**src/rtl/pipe_mux_pkg.sv**
```systemverilog
// Shared types and helpers for the pipelined N:1 operand selector.
package pipe_mux_pkg;

  typedef enum logic [1:0] {
    EMPTY = 2'd0,
    ONE   = 2'd1,
    TWO   = 2'd2
  } state_t;

  // Select width, never narrower than one bit so a 2:1 still has a port.
  function automatic int sel_w(input int n);
    return (n <= 2) ? 1 : $clog2(n);
  endfunction

endpackage

```
**src/rtl/pipe_mux_nx1_mux.sv**
```systemverilog
// Combinational N:1 selector; flags selects that name no input.
module mux_nx1 import pipe_mux_pkg::*; #(
  parameter int WIDTH = 32,
  parameter int N_IN  = 4,
  localparam int SEL_W = sel_w(N_IN)
) (
  input  logic [N_IN*WIDTH-1:0] in_data,
  input  logic [SEL_W-1:0]      sel,
  output logic [WIDTH-1:0]      dout,
  output logic                  oor
);

  // No match leaves dout at zero and oor set.
  always_comb begin
    dout = '0;
    oor  = 1'b1;
    for (int k = 0; k < N_IN; k++) begin
      if (sel == SEL_W'(k)) begin
        dout = in_data[k*WIDTH +: WIDTH];
        oor  = 1'b0;
      end
    end
  end

endmodule

```
**src/rtl/pipe_mux_nx1.sv**
```systemverilog
// N:1 selector with a registered valid/ready output and a 2-entry skid buffer.
// Optional PIPE_MUX_SEL_CHK_EN: zero out-of-range beats and raise a sticky SEL_ERR.
module pipe_mux_nx1 import pipe_mux_pkg::*; #(
  parameter int WIDTH = 32,
  parameter int N_IN  = 4,
  localparam int SEL_W = sel_w(N_IN)
) (
  input  logic                  CLK,
  input  logic                  RESET,
  input  logic [N_IN*WIDTH-1:0] IN_DATA,
  input  logic [SEL_W-1:0]      IN_SEL,
  input  logic                  IN_VALID,
  output logic                  IN_READY,
  input  logic                  FLUSH,
  output logic [WIDTH-1:0]      OUT_DATA,
  output logic [SEL_W-1:0]      OUT_SEL,
  output logic                  OUT_VALID,
  input  logic                  OUT_READY,
  output logic                  SEL_ERR
);

  state_t             state;
  logic [WIDTH-1:0]   main_d, skid_d, mux_d, cap_d;
  logic [SEL_W-1:0]   main_s, skid_s;
  logic               oor, accept, drain;

  mux_nx1 #(.WIDTH(WIDTH), .N_IN(N_IN)) u_mux (
    .in_data (IN_DATA),
    .sel     (IN_SEL),
    .dout    (mux_d),
    .oor     (oor)
  );

`ifdef PIPE_MUX_SEL_CHK_EN
  assign cap_d = mux_d;
`else
  // Out-of-range falls back to input 0, like the legacy default arm.
  assign cap_d = oor ? IN_DATA[WIDTH-1:0] : mux_d;
`endif

  assign IN_READY  = (state != TWO);
  assign OUT_VALID = (state != EMPTY);
  assign OUT_DATA  = main_d;
  assign OUT_SEL   = main_s;
  assign accept    = IN_VALID & IN_READY & ~FLUSH & ~RESET;
  assign drain     = OUT_VALID & OUT_READY;

  always_ff @(posedge CLK) begin
    if (RESET) begin
      state  <= EMPTY;
      main_d <= '0;
      main_s <= '0;
      skid_d <= '0;
      skid_s <= '0;
    end else if (FLUSH) begin
      state <= EMPTY;
    end else begin
      case (state)
        EMPTY: if (accept) begin
          main_d <= cap_d;
          main_s <= IN_SEL;
          state  <= ONE;
        end
        ONE: begin
          if (accept && drain) begin
            main_d <= cap_d;
            main_s <= IN_SEL;
          end else if (accept) begin
            skid_d <= cap_d;
            skid_s <= IN_SEL;
            state  <= TWO;
          end else if (drain) begin
            state <= EMPTY;
          end
        end
        TWO: if (drain) begin
          main_d <= skid_d;
          main_s <= skid_s;
          state  <= ONE;
        end
        default: state <= EMPTY;
      endcase
    end
  end

`ifdef PIPE_MUX_SEL_CHK_EN
  logic sel_err_q;
  always_ff @(posedge CLK) begin
    if (RESET)              sel_err_q <= 1'b0;
    else if (accept && oor) sel_err_q <= 1'b1;
  end
  assign SEL_ERR = sel_err_q;
`else
  assign SEL_ERR = 1'b0;
`endif

endmodule

```
**config.mk**
```make
export PLATFORM = ihp-sg13g2
export DESIGN_NAME = pipe_mux_nx1
export DESIGN_NICKNAME = d
export VERILOG_FILES = /design/src/rtl/pipe_mux_pkg.sv /design/src/rtl/pipe_mux_nx1_mux.sv /design/src/rtl/pipe_mux_nx1.sv
export SDC_FILE = /design/constraint.sdc
export NUM_CORES = 1
export LEC_CHECK = 0
export BUFFER_PORTS_ARGS = -buffer_cell sg13g2_buf_1
export CAP_MARGIN = 20
export CORE_MARGIN = 20
export CORE_UTILIZATION = 51
export DETAILED_ROUTE_END_ITERATION = 8
export PLACE_DENSITY = 0.88
export SLEW_MARGIN = 20
export SYNTH_ARGS = -nofsm -noshare
export SYNTH_HDL_FRONTEND = slang
export SYNTH_SLANG_ARGS = --single-unit
export TNS_END_PERCENT = 1
```
**constraint.sdc**
```tcl
create_clock -name CLK -period 1.11 [get_ports CLK]
set_input_delay 0.0555 -clock CLK [delete_from_list [all_inputs] [get_ports CLK]]
set_output_delay 0.0555 -clock CLK [all_outputs]
set_load 0.1 [all_outputs]
```
**ihp-sg13g2_excerpts/config.mk**
```make
# From ihp-sg13g2/config.mk (excerpt)
# The design's config.mk overrides what is set with ?=.
export DONT_USE_CELLS += \
sg13g2_lgcp_1 \
sg13g2_sighold \
sg13g2_slgcp_1 \
sg13g2_dfrbp_2
export IO_PLACER_V ?= Metal2
export IO_PLACER_H ?= Metal3
export CORE_MARGIN ?= 17.5
export PLACE_DENSITY ?= 0.65
export MIN_ROUTING_LAYER    ?= Metal2
export MAX_ROUTING_LAYER    ?= Metal5
```
**ihp-sg13g2_excerpts/tech.lef**
```lef
# From ihp-sg13g2/lef/sg13g2_tech.lef (excerpt)
LAYER Metal2
  TYPE ROUTING ;
  DIRECTION VERTICAL ;
  PITCH 0.48 ;
  WIDTH 0.20 ;
END Metal2
LAYER Metal3
  TYPE ROUTING ;
  DIRECTION HORIZONTAL ;
  PITCH 0.42 ;
  WIDTH 0.20 ;
END Metal3
LAYER Metal4
  TYPE ROUTING ;
  DIRECTION VERTICAL ;
  PITCH 0.48 ;
  WIDTH 0.20 ;
END Metal4
LAYER Metal5
  TYPE ROUTING ;
  DIRECTION HORIZONTAL ;
  PITCH 0.42 ;
  WIDTH 0.20 ;
END Metal5
# From ihp-sg13g2/lef/sg13g2_stdcell.lef (excerpt)
SITE CoreSite
  CLASS CORE ;
  SIZE 0.48 BY 3.78 ;
END CoreSite
```
**ihp-sg13g2_excerpts/setRC.tcl**
```tcl
# From ihp-sg13g2/setRC.tcl (excerpt)
# Resistance in kohm and capacitance in pF, per um of wire. Final timing uses extracted values instead.
set_layer_rc -layer Metal2 -resistance 2.53519E-03 -capacitance 1.69121E-04
set_layer_rc -layer Metal3 -resistance 1.54329E-03 -capacitance 1.82832E-04
set_layer_rc -layer Metal4 -resistance 6.31424E-04 -capacitance 1.66454E-04
set_layer_rc -layer Metal5 -resistance 6.84051E-04 -capacitance 8.57431E-05
set_wire_rc -signal -resistance 2.07259E-03 -capacitance 1.73072E-04
set_wire_rc -clock -resistance 2.48603E-03 -capacitance 1.44812E-04
```
**ihp-sg13g2_excerpts/cells.lib**
```liberty
/* An excerpt, not the whole library; the values are those that the flow read. It holds, for a
   selection of cell families, the type with the most total area after synthesis of run 1. It also
   covers part of the worst setup path after layout of run 1. Some of that path's arcs have their
   delay table, in full. Other cells, attributes and tables are omitted. */
/* ihp-sg13g2/lib/sg13g2_stdcell_typ_1p20V_25C.lib */
library (sg13g2_stdcell_typ_1p20V_25C) {
  delay_model : table_lookup;
  capacitive_load_unit (1,pf);
  leakage_power_unit : "1pW";
  time_unit : "1ns";
  voltage_unit : "1V";
  input_threshold_pct_fall : 50;
  input_threshold_pct_rise : 50;
  nom_temperature : 25;
  nom_voltage : 1.2;
  output_threshold_pct_fall : 50;
  output_threshold_pct_rise : 50;
  slew_lower_threshold_pct_fall : 20;
  slew_lower_threshold_pct_rise : 20;
  slew_upper_threshold_pct_fall : 80;
  slew_upper_threshold_pct_rise : 80;
  operating_conditions (sg13g2_stdcell_typ_1p20V_25C) {
    process : 1;
    temperature : 25;
    voltage : 1.2;
  }
  lu_table_template (TIMING_DELAY_7x7ds1) {
    variable_1 : input_net_transition;
    variable_2 : total_output_net_capacitance;
  }
  cell (sg13g2_buf_16) {
    area : 45.36;
    pin (X) {
      direction : "output";
      function : "A";
      timing () {
        related_pin : "A";
        timing_sense : positive_unate;
        timing_type : combinational;
        cell_fall (TIMING_DELAY_7x7ds1) {
          index_1 ("0.0186, 0.0966, 0.174, 0.3294, 0.6408, 1.263, 2.5074");
          index_2 ("0.001, 0.3744, 0.624, 1.0368, 1.728, 2.88, 4.8");
          values ( \
            "0.0631229, 0.12956, 0.165312, 0.223308, 0.320019, 0.480939, 0.749005", \
            "0.100157, 0.167888, 0.203552, 0.261638, 0.358405, 0.519348, 0.78702", \
            "0.124746, 0.194519, 0.230303, 0.288416, 0.385101, 0.546034, 0.813954", \
            "0.160312, 0.234926, 0.270804, 0.328902, 0.425571, 0.586231, 0.854067", \
            "0.208986, 0.292811, 0.329244, 0.386726, 0.482565, 0.643289, 0.910704", \
            "0.26891, 0.367907, 0.406347, 0.464199, 0.560185, 0.719694, 0.985989", \
            "0.346639, 0.465055, 0.50836, 0.569306, 0.66554, 0.826143, 1.0922" \
          );
        }
      }
    }
    pin (A) {
      direction : "input";
      capacitance : 0.0170499;
      rise_capacitance : 0.0173358;
      fall_capacitance : 0.016764;
    }
  }
  cell (sg13g2_dfrbpq_1) {
    area : 48.9888;
    cell_leakage_power : 510.516;
    pin (Q) {
      direction : "output";
      function : "IQ";
    }
    pin (CLK) {
      direction : "input";
      capacitance : 0.00276968;
      rise_capacitance : 0.00296935;
      fall_capacitance : 0.00253673;
    }
    pin (D) {
      direction : "input";
      capacitance : 0.00141962;
      rise_capacitance : 0.00140953;
      fall_capacitance : 0.00142972;
    }
    pin (RESET_B) {
      direction : "input";
      capacitance : 0.00508666;
      rise_capacitance : 0.00509659;
      fall_capacitance : 0.00507838;
    }
    ff (IQ,IQN) {
      clear : "RESET_B'";
      clocked_on : "CLK";
      next_state : "D";
    }
  }
  cell (sg13g2_dfrbpq_2) {
    area : 50.8032;
    pin (Q) {
      direction : "output";
      function : "IQ";
      timing () {
        related_pin : "CLK";
        timing_sense : non_unate;
        timing_type : rising_edge;
        cell_rise (TIMING_DELAY_7x7ds1) {
          index_1 ("0.0186, 0.0966, 0.174, 0.3294, 0.6408, 1.263, 2.5074");
          index_2 ("0.001, 0.0468, 0.078, 0.1296, 0.216, 0.36, 0.6");
          values ( \
            "0.167479, 0.239245, 0.282804, 0.354412, 0.474129, 0.673521, 1.006", \
            "0.205028, 0.276785, 0.320311, 0.392013, 0.511729, 0.711206, 1.04357", \
            "0.230715, 0.302456, 0.345941, 0.417511, 0.537241, 0.736556, 1.0695", \
            "0.269105, 0.340814, 0.384362, 0.455974, 0.575667, 0.774967, 1.10725", \
            "0.3243, 0.396061, 0.439583, 0.511148, 0.630938, 0.830225, 1.16242", \
            "0.400433, 0.47233, 0.515871, 0.587529, 0.707205, 0.906748, 1.23883", \
            "0.502744, 0.575123, 0.618683, 0.690349, 0.810033, 1.00941, 1.34157" \
          );
        }
      }
    }
    pin (CLK) {
      direction : "input";
      capacitance : 0.00277906;
      rise_capacitance : 0.00297907;
      fall_capacitance : 0.00254571;
    }
    pin (D) {
      direction : "input";
      capacitance : 0.00142328;
      rise_capacitance : 0.00141333;
      fall_capacitance : 0.00143324;
    }
    pin (RESET_B) {
      direction : "input";
      capacitance : 0.00513072;
      rise_capacitance : 0.00514108;
      fall_capacitance : 0.00512209;
    }
    ff (IQ,IQN) {
      clear : "RESET_B'";
      clocked_on : "CLK";
      next_state : "D";
    }
  }
  cell (sg13g2_mux4_1) {
    area : 38.1024;
    cell_leakage_power : 464.975;
    pin (X) {
      direction : "output";
      function : "(A0*(!S0*!S1))+(A1*(S0*!S1))+(A2*(!S0*S1))+(A3*(S0*S1))";
    }
    pin (A0) {
      direction : "input";
      capacitance : 0.0027824;
      rise_capacitance : 0.00282588;
      fall_capacitance : 0.00273892;
    }
    pin (A1) {
      direction : "input";
      capacitance : 0.00275974;
      rise_capacitance : 0.00280055;
      fall_capacitance : 0.00271894;
    }
    pin (A2) {
      direction : "input";
      capacitance : 0.00278105;
      rise_capacitance : 0.0028228;
      fall_capacitance : 0.0027393;
    }
    pin (A3) {
      direction : "input";
      capacitance : 0.00284281;
      rise_capacitance : 0.00288339;
      fall_capacitance : 0.00280222;
    }
    pin (S0) {
      direction : "input";
      capacitance : 0.00824878;
      rise_capacitance : 0.00983066;
      fall_capacitance : 0.0066669;
    }
    pin (S1) {
      direction : "input";
      capacitance : 0.00501805;
      rise_capacitance : 0.0050733;
      fall_capacitance : 0.0049628;
    }
  }
  cell (sg13g2_nand2_1) {
    area : 7.2576;
    cell_leakage_power : 81.2456;
    pin (Y) {
      direction : "output";
      function : "!(A*B)";
    }
    pin (A) {
      direction : "input";
      capacitance : 0.00288593;
      rise_capacitance : 0.00292764;
      fall_capacitance : 0.00284422;
    }
    pin (B) {
      direction : "input";
      capacitance : 0.00297812;
      rise_capacitance : 0.00309603;
      fall_capacitance : 0.0028602;
    }
  }
}
```
The excerpt's cells in the synthesized netlist of run 1
- cells by type (cell ; number ; total area (um2)):
    dfrbpq_1 ; 70 ; 3429.2
    mux4_1 ; 32 ; 1219.3
    nand2_1 ; 101 ; 733.0
    other types (26) ; 209 ; 2152.5
    all cells ; 412 ; 7534.0

Slew, load and delay along the final worst setup path of run 1
With extracted wires. A load is pins plus wire; the timer also models wire resistance, so a delay can differ from the table's value at that load.
- kind: flip-flop to flip-flop
- launch clock arrival: 0.3326 ns
- arc by arc (cell ; arc ; edges ; wire delay to the input (ns) ; input transition (ns) ; load capacitance (pF) ; arc delay (ns) ; output arrival (ns)):
    dfrbpq_2 ; CLK to Q ; rise to rise ; 0.0000 ; 0.0322 ; 0.0103 ; 0.1886 ; 0.5212
    nor2b_2 ; B_N to Y ; rise to rise ; 0.0002 ; 0.0353 ; 0.0197 ; 0.1417 ; 0.6631
    buf_1 ; A to X ; rise to rise ; 0.0002 ; 0.0995 ; 0.0083 ; 0.1052 ; 0.7686
    nand3b_1 ; C to Y ; rise to fall ; 0.0001 ; 0.0445 ; 0.0050 ; 0.0933 ; 0.8620
    buf_4 ; A to X ; fall to fall ; 0.0000 ; 0.0814 ; 0.0394 ; 0.1187 ; 0.9807
    buf_16 ; A to X ; fall to fall ; 0.0017 ; 0.0450 ; 0.0506 ; 0.0844 ; 1.0668
    buf_4 ; A to X ; fall to fall ; 0.0001 ; 0.0257 ; 0.0227 ; 0.0809 ; 1.1477
    a22oi_1 ; B2 to Y ; fall to rise ; 0.0001 ; 0.0312 ; 0.0059 ; 0.0828 ; 1.2306
    a221oi_1 ; B2 to Y ; rise to fall ; 0.0001 ; 0.0891 ; 0.0074 ; 0.1062 ; 1.3368
- arrival: 1.3369 ns
- data required time: 1.3150 ns
- setup slack: -0.0219 ns

==> impl_metrics.toml, run 1 <==
[global_routing]
grt_max_degree = 17
grt_overflow = 0
antenna_found_initial = 0
grt_pass1_vias = 4131
track_usage_pct = 10.08
grt_pass1_wl_mm = 29.20

[sta]
tightest_slew_ps = 455.2
tns_ps = -50.22
rsz0062_at_grt = "yes"
slew_viol_final = 0
layout_worst_path_cycle_share_pct = 102.0
report.final.setup_viol = 6
period_needed_ps = 1132
max_slew_margin_pct = 81.85
hold_viol_final = 0
final.setup.worst_slack_ps = -21.89
drv_fanout = 1
finClkSkew_ps = 6.506
max_freq_mhz = 883.5

[worst_setup_path]
crit_required_ps = 1320
cp_common_cell = "buf_4"
r2r_end = "OUT_DATA[31]$_SDFFE_PP0P_"
startpoint_type = "flop"
worstSetupEndpointType = "flop"
max_stage_delay_ps = 190
crit_end = "OUT_DATA[31]$_SDFFE_PP0P_"
cp_max_fo = 8
crit_slowest_cell = "dfrbpq_2"
r2r-start = "state[1]$_SDFFE_PP0P_"
critical_path_class = "flop to flop"
cp.arrival_ps = 1340
reg2regPathDepth = 8
crit_path_start = "state[1]$_SDFFE_PP0P_"
rrSetupSlack_ps = -20
crit_path_cell_trace = "nor2b_2, buf_1, nand3b_1, buf_4, buf_16, buf_4, a22oi_1, a221oi_1"

[power_and_ir_drop]
ir_drop_v = 0.008654
pwr-share-clk_pct = 29.2
p_comb_share_pct = 14.1
p_sw_share_pct = 20.41
p_sw_mw = 1.270
p_leak_nw = 328.4
power.internal_mw = 4.949
p_seq_share_pct = 56.7
cellPowerDensity_nw_per_um2 = 612.8

[synthesis]
yosysSeqAreaShare_pct = 45.52
synth_top_area_share_pct = 45.52
avgSynthCellArea_um2 = 18.29
netlist-cell-type-count = 29
syn-cell-area_um2 = 7535
ys_top_cells_by_area = "dfrbpq_1 46%, mux4_1 16%, nand2_1 9.7%"
yosysWarnings = 1
syn_inst = 412
yosys_register_bits = 70
synth_top_cell_by_area = "dfrbpq_1"

[die]
die_y_um = 161.6
pin_count = 172
die_area_um2 = 26100
rows = 31
die_w_um = 161.6
nWellTaps = 0
start_util_pct = 53.16
core_um2 = 14170

[clocking]
root_buffer = "buf_4"
clk-insertion-delay-late_ps = 340
cts_tree = "done"
max-clock-path-buffers = 2
clk_pin_slew_ps = 40
cts.htree.levels = 4
clock_sinks = 70
numCtsBuffers = 17

[detailed_routing]
drtIter0Drc = 305
vias = 4177
avgViaCountPerCell = 5.933
postRouteAntennaNets = 0
firstDrtPassIters = 4
wirelength_mm = 19.81
wl_per_cell_um = 28.14
drc = 0

[outcome]
violations = "max-fanout violations, negative setup slack"
status = "complete, but fails checks"

[job]
drv_cap = 0

[final_layout]
drive_gt1_share_pct = 10.23
syn_to_final_growth_pct = 34.67
n_antenna_cell = 0
fillers = 606
fin_nets = 831
stdcell_count = 704

[min_path]
hp-class = "primary input to flop"

[placed_design]
gp_congestion = 0.6088
dp_cells = 672
portBuffers = 170
hpwl_mm = 16.00
==> area by class of cell <==
class,instances,area (um^2),area share [%]
clock buffer,17,391.9,3.862
clock inverter,10,54.43,0.5364
inverter,35,203.2,2.003
multi-input combinational,261,3387,33.38
sequential,70,3433,33.83
tie,71,515.3,5.078
timing repair buffer,240,2163,21.31
==> state kept, by name (all words and copies together) (netlist names) <==
name	cells
skid_d	32
skid_s	2
OUT_SEL	2
state	2
OUT_DATA	32
==> kinds of logic after synthesis <==
family	after synthesis	share of synthesized area, %
DFF	70	45.52
buffers and inverters	79	9.440
other	2	0.1927
muxes	32	16.18
and+or+nand+nor	125	12.93
AOI/OAI and AO/OA	104	15.73
==> per-layer routing <==
metal   vias up  routed length [um]  GRT usage [%]
Metal5        -                   0              0
Metal4        0                1127         0.1921
Metal3      211                8112          14.34
Metal2     1875               10570          27.41
Metal1     2091                   -              -
==> worst max-delay path, delay by kind of cell (launching register included) <==
kind	cells	cell delay (ps)
buffers and inverters	4	390
AO/OA/AOI/OAI	2	190
flip-flops	1	190
AND/OR/NAND/NOR	2	230
==> power groups by stage <==
stage / Sequential (mW) / Clock [mW] / Combinational (mW)
2_1_floorplan: 3.78 / 0 / 0.397
4_1_cts: 3.53 / 1.83 / 0.861
6_report: 3.53 / 1.82 / 0.875
5_1_grt: 3.53 / 1.96 / 0.929
3_3_place_gp: 3.56 / 0 / 0.822
3_5_place_dp: 3.56 / 0 / 0.849
==> worst min path at each step <==
stage,start,end,slack [ps],cells after the start
2_1_floorplan,OUT_READY,state[1]$_SDFFE_PP0P_,180,2
3_3_place_gp,skid_d[31]$_SDFFE_PP0P_,skid_d[31]$_SDFFE_PP0P_,280,2
3_5_place_dp,skid_d[23]$_SDFFE_PP0P_,skid_d[23]$_SDFFE_PP0P_,290,2
4_1_cts,FLUSH,state[1]$_SDFFE_PP0P_,40,3
5_1_grt,RESET,OUT_SEL[0]$_SDFFE_PP0P_,50,3
6_report,RESET,OUT_SEL[0]$_SDFFE_PP0P_,70,3
==> stage by stage <==
stage	util, %	setup WS (ps)	hold slack, ps	power, mW	area (um^2)
after detailed placement	66.64	-66.74	291.0	4.412	9446
after global routing	71.60	-65.93	47.59	6.416	10150
after floorplan	-	103.4	179.0	4.174	8038
final	71.60	-21.89	68.00	6.219	10150
after CTS	70.76	-16.67	36.11	6.217	10030
after global placement	66.64	26.73	284.6	4.383	9446
==> layout by cell type (no fill, tap or decap), drive strengths merged, types with 2 or more instances in the layout <==
master / Yosys / layout
dfrbpq: 70 / 70
nand2: 101 / 101
a22oi: 32 / 32
a21oi: 37 / 37
nor3: 6 / 6
buf: 44 / 256
inv: 35 / 45
a221oi: 34 / 34
tiehi: 1 / 70
nand2b: 2 / 2
and2: 2 / 2
mux4: 32 / 32
nor2: 3 / 3
nor2b: 3 / 3
or2: 3 / 3
==> cells in the mapped netlist (all sizes together) <==
cell type / n
tielo: 1
a21oi: 37
nor2: 3
and4: 1
and2: 2
tiehi: 1
o21ai: 1
dfrbpq: 70
mux4: 32
or2: 3
nand2b: 2
nand3b: 1
nor2b: 3
and3: 1
nand3: 1
inv: 35
nand4: 1
a221oi: 34
a22oi: 32
nand2: 101
nor3: 6
buf: 44
==> repair_timing <==
action / 4_1_cts / 5_1_grt
endpoints found under the setup margin: 50 / 60
setup buffers: 4 / 0
resized for setup: 16 / 17
pin swaps: 6 / 23
endpoints found under the hold margin: 1 / 0
hold buffers: 1 / 0
Power figures use the tool's default switching activity.
==> run 2, diff against run 1 <==
--- a/config.mk
+++ b/config.mk
@@ -8,11 +8,12 @@
 export BUFFER_PORTS_ARGS = -buffer_cell sg13g2_buf_1
 export CAP_MARGIN = 20
 export CORE_MARGIN = 20
-export CORE_UTILIZATION = 51
+export CORE_UTILIZATION = 53
 export DETAILED_ROUTE_END_ITERATION = 8
 export PLACE_DENSITY = 0.88
-export SLEW_MARGIN = 20
+export SLEW_MARGIN = 10
 export SYNTH_ARGS = -nofsm -noshare
 export SYNTH_HDL_FRONTEND = slang
+export SYNTH_HIERARCHICAL = 1
 export SYNTH_SLANG_ARGS = --single-unit
 export TNS_END_PERCENT = 1
==> run 2 against run 1 <==
Against the previous run:
- the flow finishes with violations (max-fanout violations)
- worst setup slack gained 35 ps
- clock power is essentially flat
- critical path depth shrank 2
- cell count increased by 10%
- flip-flop and latch count is the same
- non-clock buffer count increased by 12
- core utilization fell by 1.2 points
- critical path type unchanged
- critical endpoint is now skid_d[4]$_SDFFE_PP0P_
- largest cell class is now multi-input combinational cells
- highest routed layer unchanged
==> impl_metrics.toml, run 2 <==
[sta]
max_slew_margin_pct = 81.54
tightest_slew_ps = 463.0
slew_viol_final = 0
hold_viol_final = 0
final.setup.worst_slack_ps = 12.69
drv_fanout = 1
layout_worst_path_cycle_share_pct = 98.86
finClkSkew_ps = 4.202
max_freq_mhz = 911.3
report.final.setup_viol = 0
period_needed_ps = 1097
tns_ps = 0
rsz0062_at_grt = "yes"

[clocking]
max-clock-path-buffers = 2
clock_sinks = 70
root_buffer = "buf_4"
clk_pin_slew_ps = 30
cts_tree = "done"
clk-insertion-delay-late_ps = 330
numCtsBuffers = 17
cts.htree.levels = 4

[placed_design]
gp_congestion = 0.6166
portBuffers = 170
hpwl_mm = 17.82
place_ws_ps = -56.27

[synthesis]
synth_common_cells = "70 x dfrbpq_1, 68 x o21ai_1, 60 x nor2_1"
yosysWarnings = 4
synth-main-ff-cell = "dfrbpq_1"
ys_top_cells_by_area = "dfrbpq_1 40%, mux4_1 14%, o21ai_1 7.1%"
syn-cell-area_um2 = 8644
synth_top_area_share_pct = 39.67
syn_inst = 480
yosysMostFrequentCell = "dfrbpq_1"
netlist-cell-type-count = 29
yosysSeqAreaShare_pct = 39.67
avgSynthCellArea_um2 = 18.01
yosys_register_bits = 70
synth_top_cell_by_area = "dfrbpq_1"

[global_routing]
grt_pass1_wl_mm = 32.57
grt_max_degree = 36
grt_overflow = 0
antenna_found_initial = 0
grt_pass1_vias = 4640
track_usage_pct = 10.23

[die]
core_um2 = 15870
rows = 33
start_util_pct = 54.48
pin_count = 172
nWellTaps = 0
die_y_um = 167.7
die_w_um = 167.7
die_area_um2 = 28130

[detailed_routing]
wirelength_mm = 21.71
wl_per_cell_um = 27.93
wl_metal2_mm = 11.91
firstDrtPassIters = 4
drtIter0Drc = 383
wl_metal3_mm = 8.720
wl_metal4_mm = 1.077
drc = 0
vias = 4678
postRouteAntennaNets = 0
avgViaCountPerCell = 6.021

[job]
drv_cap = 0

[worst_setup_path]
reg2regPathDepth = 6
startpoint_type = "flop"
worstSetupEndpointType = "flop"
crit_slowest_cell = "dfrbpq_2"
cp_top_family = "simple AND/OR/NAND/NOR gates"
crit_path_cell_trace = "nand2b_2, nor4_2, buf_4, buf_8, nor2_1, nor3_2"
cp.arrival_ps = 1300
max_stage_delay_ps = 210
crit_required_ps = 1310
path_buf_inv = 2
worst-path-stages = 6
cp_max_fo = 8
critical_path_class = "flop to flop"

[final_layout]
drive_gt1_share_pct = 13.51
layout_common_cells = "199 x buf_1, 70 x tiehi, 68 x dfrbpq_1, 68 x o21ai_1, 60 x nor2_1"
fin_nets = 904
n_antenna_cell = 0
layout_commonest_cell = "buf_1"
syn_to_final_growth_pct = 29.30
fillers = 705

[power_and_ir_drop]
p_leak_nw = 371.8
pwr-share-clk_pct = 29.1
p_comb_share_pct = 14.7
ir_drop_v = 0.01186
p_sw_share_pct = 20.12
cellPowerDensity_nw_per_um2 = 558.9
p_sw_mw = 1.257
power.internal_mw = 4.989
p_seq_share_pct = 56.2

[min_path]
whs_path_depth = 3
hp-class = "primary input to flop"

[outcome]
status = "complete, but fails checks"
violations = "max-fanout violations"
-- run 2: cell types whose count changed after synthesis, moves of 27 or more --
cell      previous run  this run
nor2_1               2        60
o21ai_1              1        68
mux2_1               0        31
nor3_2               1        28
a221oi_1            34         0
a22oi_1             32         0
nand2_1            101        11
nand4_1              1        35
-- run 2: through the flow --
step / hold WS (ps) / utilization (%) / cell area [um^2] / std cells / power, mW
after floorplan: 161.3 / - / 9146 / 549 / 4.194
after global placement: 278.2 / 66.51 / 10550 / 744 / 4.405
after detailed placement: 281.7 / 66.51 / 10550 / 744 / 4.435
after CTS: 12.82 / 69.71 / 11060 / 773 / 6.254
after global routing: 13.07 / 70.44 / 11180 / 777 / 6.443
final: 35.48 / 70.44 / 11180 / 777 / 6.246
-- run 2: final timing paths --
| path | start | endpoint | slack [ps] |
|---|---|---|---|
| worst max-delay path | state[1]$_SDFFE_PP0P_ | skid_d[4]$_SDFFE_PP0P_ | 10 |
| worst max register to register | state[1]$_SDFFE_PP0P_ | skid_d[4]$_SDFFE_PP0P_ | 10 |
| worst min-delay path | OUT_READY | state[1]$_SDFFE_PP0P_ | 40 |
| worst min register to register | OUT_DATA[5]$_SDFFE_PP0P_ | OUT_DATA[5]$_SDFFE_PP0P_ | 290 |
-- run 2: logic make-up after synthesis --
family	share of synthesized area, %
and+or+nand+nor	18.20
muxes	20.61
AOI/OAI and AO/OA	11.36
other	0.2519
DFF	39.67
buffers and inverters	9.908
-- run 2: per-layer routing --
metal / up-vias / part of all wire (%) / global-route usage (%)
Metal5: - / 0 / 0
Metal2: 2173 / 55 / 28.08
Metal1: 2328 / - / -
Metal3: 177 / 40 / 14.27
Metal4: 0 / 5.0 / 0.3071
-- run 2: cell type report --
cell class / count / area (um^2) / share of cell area, %
multi-input combinational: 324 / 4345 / 38.88
sequential: 70 / 3433 / 30.71
timing repair buffer: 252 / 2248 / 20.11
tie: 72 / 522.5 / 4.675
clock buffer: 17 / 391.9 / 3.506
inverter: 32 / 181.4 / 1.623
clock inverter: 10 / 54.43 / 0.4870
-- run 2: tightest hold or removal path: stages --
cell and delay [ps]:
buf_1 110, o21ai_1 90, and2_1 80
-- run 2: power by group through the flow --
stage | Combinational (mW) | Clock, mW | Sequential (mW)
final | 0.919 | 1.82 | 3.51
after detailed placement | 0.892 | 0 | 3.54
after CTS | 0.899 | 1.85 | 3.51
after global placement | 0.865 | 0 | 3.54
after global routing | 0.979 | 1.95 | 3.51
after floorplan | 0.502 | 0 | 3.69
-- run 2: repair_timing --
item,CTS,global route
hold buffers,1,0
pin swaps,0,6
endpoints found under the hold margin,2,0
endpoints found under the setup margin,12,44
resized for setup,7,19
setup buffers,1,4
==> run 3, diff against run 2 <==
--- a/config.mk
+++ b/config.mk
@@ -8,12 +8,11 @@
 export BUFFER_PORTS_ARGS = -buffer_cell sg13g2_buf_1
 export CAP_MARGIN = 20
 export CORE_MARGIN = 20
-export CORE_UTILIZATION = 53
+export CORE_UTILIZATION = 51
 export DETAILED_ROUTE_END_ITERATION = 8
-export PLACE_DENSITY = 0.88
+export PLACE_DENSITY = 0.89
 export SLEW_MARGIN = 10
 export SYNTH_ARGS = -nofsm -noshare
 export SYNTH_HDL_FRONTEND = slang
-export SYNTH_HIERARCHICAL = 1
 export SYNTH_SLANG_ARGS = --single-unit
 export TNS_END_PERCENT = 1
==> run 3 against run 2 <==
Against the previous run:
- combinational power is 5.5% lower
- highest routed layer is now Metal5
- design area is 9.0% lower
- the run ends with max-fanout violations, negative setup slack unresolved
- core utilization up 1.3 points
- maximum frequency down 5.8%
- critical path depth is 1 higher
==> impl_metrics.toml, run 3 (synthesis results as in run 1) <==
[outcome]
status = "complete, but fails checks"
violations = "max-fanout violations, negative setup slack"

[clocking]
root_buffer = "buf_4"
numCtsBuffers = 17
max-clock-path-buffers = 2
clk-insertion-delay-late_ps = 330
clock_sinks = 70
clk_pin_slew_ps = 30
cts.htree.levels = 4
cts_tree = "done"

[global_routing]
grt_pass1_vias = 4171
grt_pass1_wl_mm = 28.60
antenna_found_initial = 0
grt_max_degree = 17
grt_overflow = 0
track_usage_pct = 9.745

[sta]
rsz0062_at_grt = "yes"
hold_viol_final = 0
layout_worst_path_cycle_share_pct = 104.9
max_slew_margin_pct = 81.20
final.setup.worst_slack_ps = -54.93
report.final.setup_viol = 13
period_needed_ps = 1165
finClkSkew_ps = 3.282
slew_viol_final = 0
hold_slack_ps = 45.84
tns_ps = -255.2
tightest_slew_ps = 471.3
max_freq_mhz = 858.4
drv_fanout = 1

[detailed_routing]
wl_per_cell_um = 27.16
avgViaCountPerCell = 5.863
wl_metal3_mm = 7.912
wl_metal4_um = 860
drc = 0
postRouteAntennaNets = 0
firstDrtPassIters = 5
drtIter0Drc = 328
wl_metal2_mm = 10.50
vias = 4163
wirelength_mm = 19.28

[die]
pin_count = 172
rows = 31
die_y_um = 161.6
core_um2 = 14170
die_area_um2 = 26100
die_w_um = 161.6
start_util_pct = 53.16
nWellTaps = 0

[final_layout]
syn_to_final_growth_pct = 34.99
layout_common_cells = "198 x buf_1, 101 x nand2_1, 70 x tiehi"
drive_gt1_share_pct = 10.28
n_antenna_cell = 0
fin_nets = 837
fin_util_pct = 71.76
stdcell_area_um2 = 10170
stdcell_count = 710
layout_commonest_cell = "buf_1"

[min_path]
hp-class = "primary input to flop"

[worst_setup_path]
crit_required_ps = 1280
worstSetupEndpointType = "flop"
cp_max_fo = 8
startpoint_type = "flop"
critical_path_class = "flop to flop"
cp.arrival_ps = 1340

[placed_design]
portBuffers = 170
hpwl_mm = 15.73
gp_congestion = 0.6211
place_area_um2 = 9446
dp_cells = 674

[power_and_ir_drop]
p_sw_share_pct = 20.46
cellPowerDensity_nw_per_um2 = 611.6
p_sw_mw = 1.273
pwr-share-clk_pct = 29.3
p_seq_share_pct = 56.7
power.internal_mw = 4.948
p_leak_nw = 316.6
p_comb_share_pct = 13.9
ir_drop_v = 0.01187

[job]
drv_cap = 0
-- run 3: cell types whose count changed in the layout (fill, tap and decap cells not counted), moves of 4 or more --
cell / delta
nor3_1: +4
nor3_2: -27
nand4_1: -34
a22oi_1: +32
buf_8: -7
nand2_1: +90
inv_1: +4
a221oi_1: +34
nor2_1: -59
mux2_1: -31
o21ai_1: -67
-- run 3: routing by layer --
metal	up-vias	track usage, %	share of wire (%)
Metal5	-	0	0.062
Metal4	2	0	4.5
Metal2	1873	25.99	54
Metal3	192	14.39	41
Metal1	2096	-	-
-- run 3: stage by stage --
stage	setup slack (ps)	power [mW]
final	-54.93	6.221
after global routing	-122.7	6.410
after CTS	-7.746	6.223
after detailed placement	-93.27	4.406
after global placement	51.54	4.381
after floorplan	103.4	4.174
-- run 3: path summary, 6_finish.rpt --
check | startpoint | endpoint | slack, ps | cells past startpoint
max | state[1]$_SDFFE_PP0P_ | OUT_DATA[30]$_SDFFE_PP0P_ | -50 | 7
min | RESET | state[1]$_SDFFE_PP0P_ | 50 | 3
min reg2reg | OUT_DATA[27]$_SDFFE_PP0P_ | OUT_DATA[27]$_SDFFE_PP0P_ | 300 | 2
max reg2reg | state[1]$_SDFFE_PP0P_ | OUT_DATA[30]$_SDFFE_PP0P_ | -50 | 7
-- run 3: power by group through the flow --
stage | logic [mW] | registers, mW | clock network, mW
global route | 0.924 | 3.53 | 1.95
finish | 0.868 | 3.53 | 1.82
global placement | 0.821 | 3.56 | 0
floorplan | 0.397 | 3.78 | 0
detailed placement | 0.843 | 3.56 | 0
CTS | 0.852 | 3.53 | 1.84
-- run 3: cell type report --
cell class | instances | area (um^2)
sequential | 70 | 3431
fill | 649 | 4003
multi-input combinational | 261 | 3393
inverter | 35 | 203.2
tie | 71 | 515.3
clock buffer | 17 | 391.9
clock inverter | 10 | 54.43
timing repair buffer | 246 | 2183
-- run 3: worst max-delay path: stages (launching register included) --
cell and delay [ps]:
dfrbpq_1 190, nor2b_2 130, buf_8 100, inv_8 30, nor3_2 90, nor2_2 130
buf_4 130, a221oi_1 200
-- run 3: timing repair --
| item | CTS | global route |
|---|---|---|
| setup buffers | 7 | 2 |
| gates cloned | 0 | 0 |
| setup endpoints to repair | 30 | 60 |
| pin swaps | 4 | 22 |
| hold buffers | 1 | 0 |
| hold endpoints to repair | 1 | 0 |
| gates resized for setup | 15 | 15 |
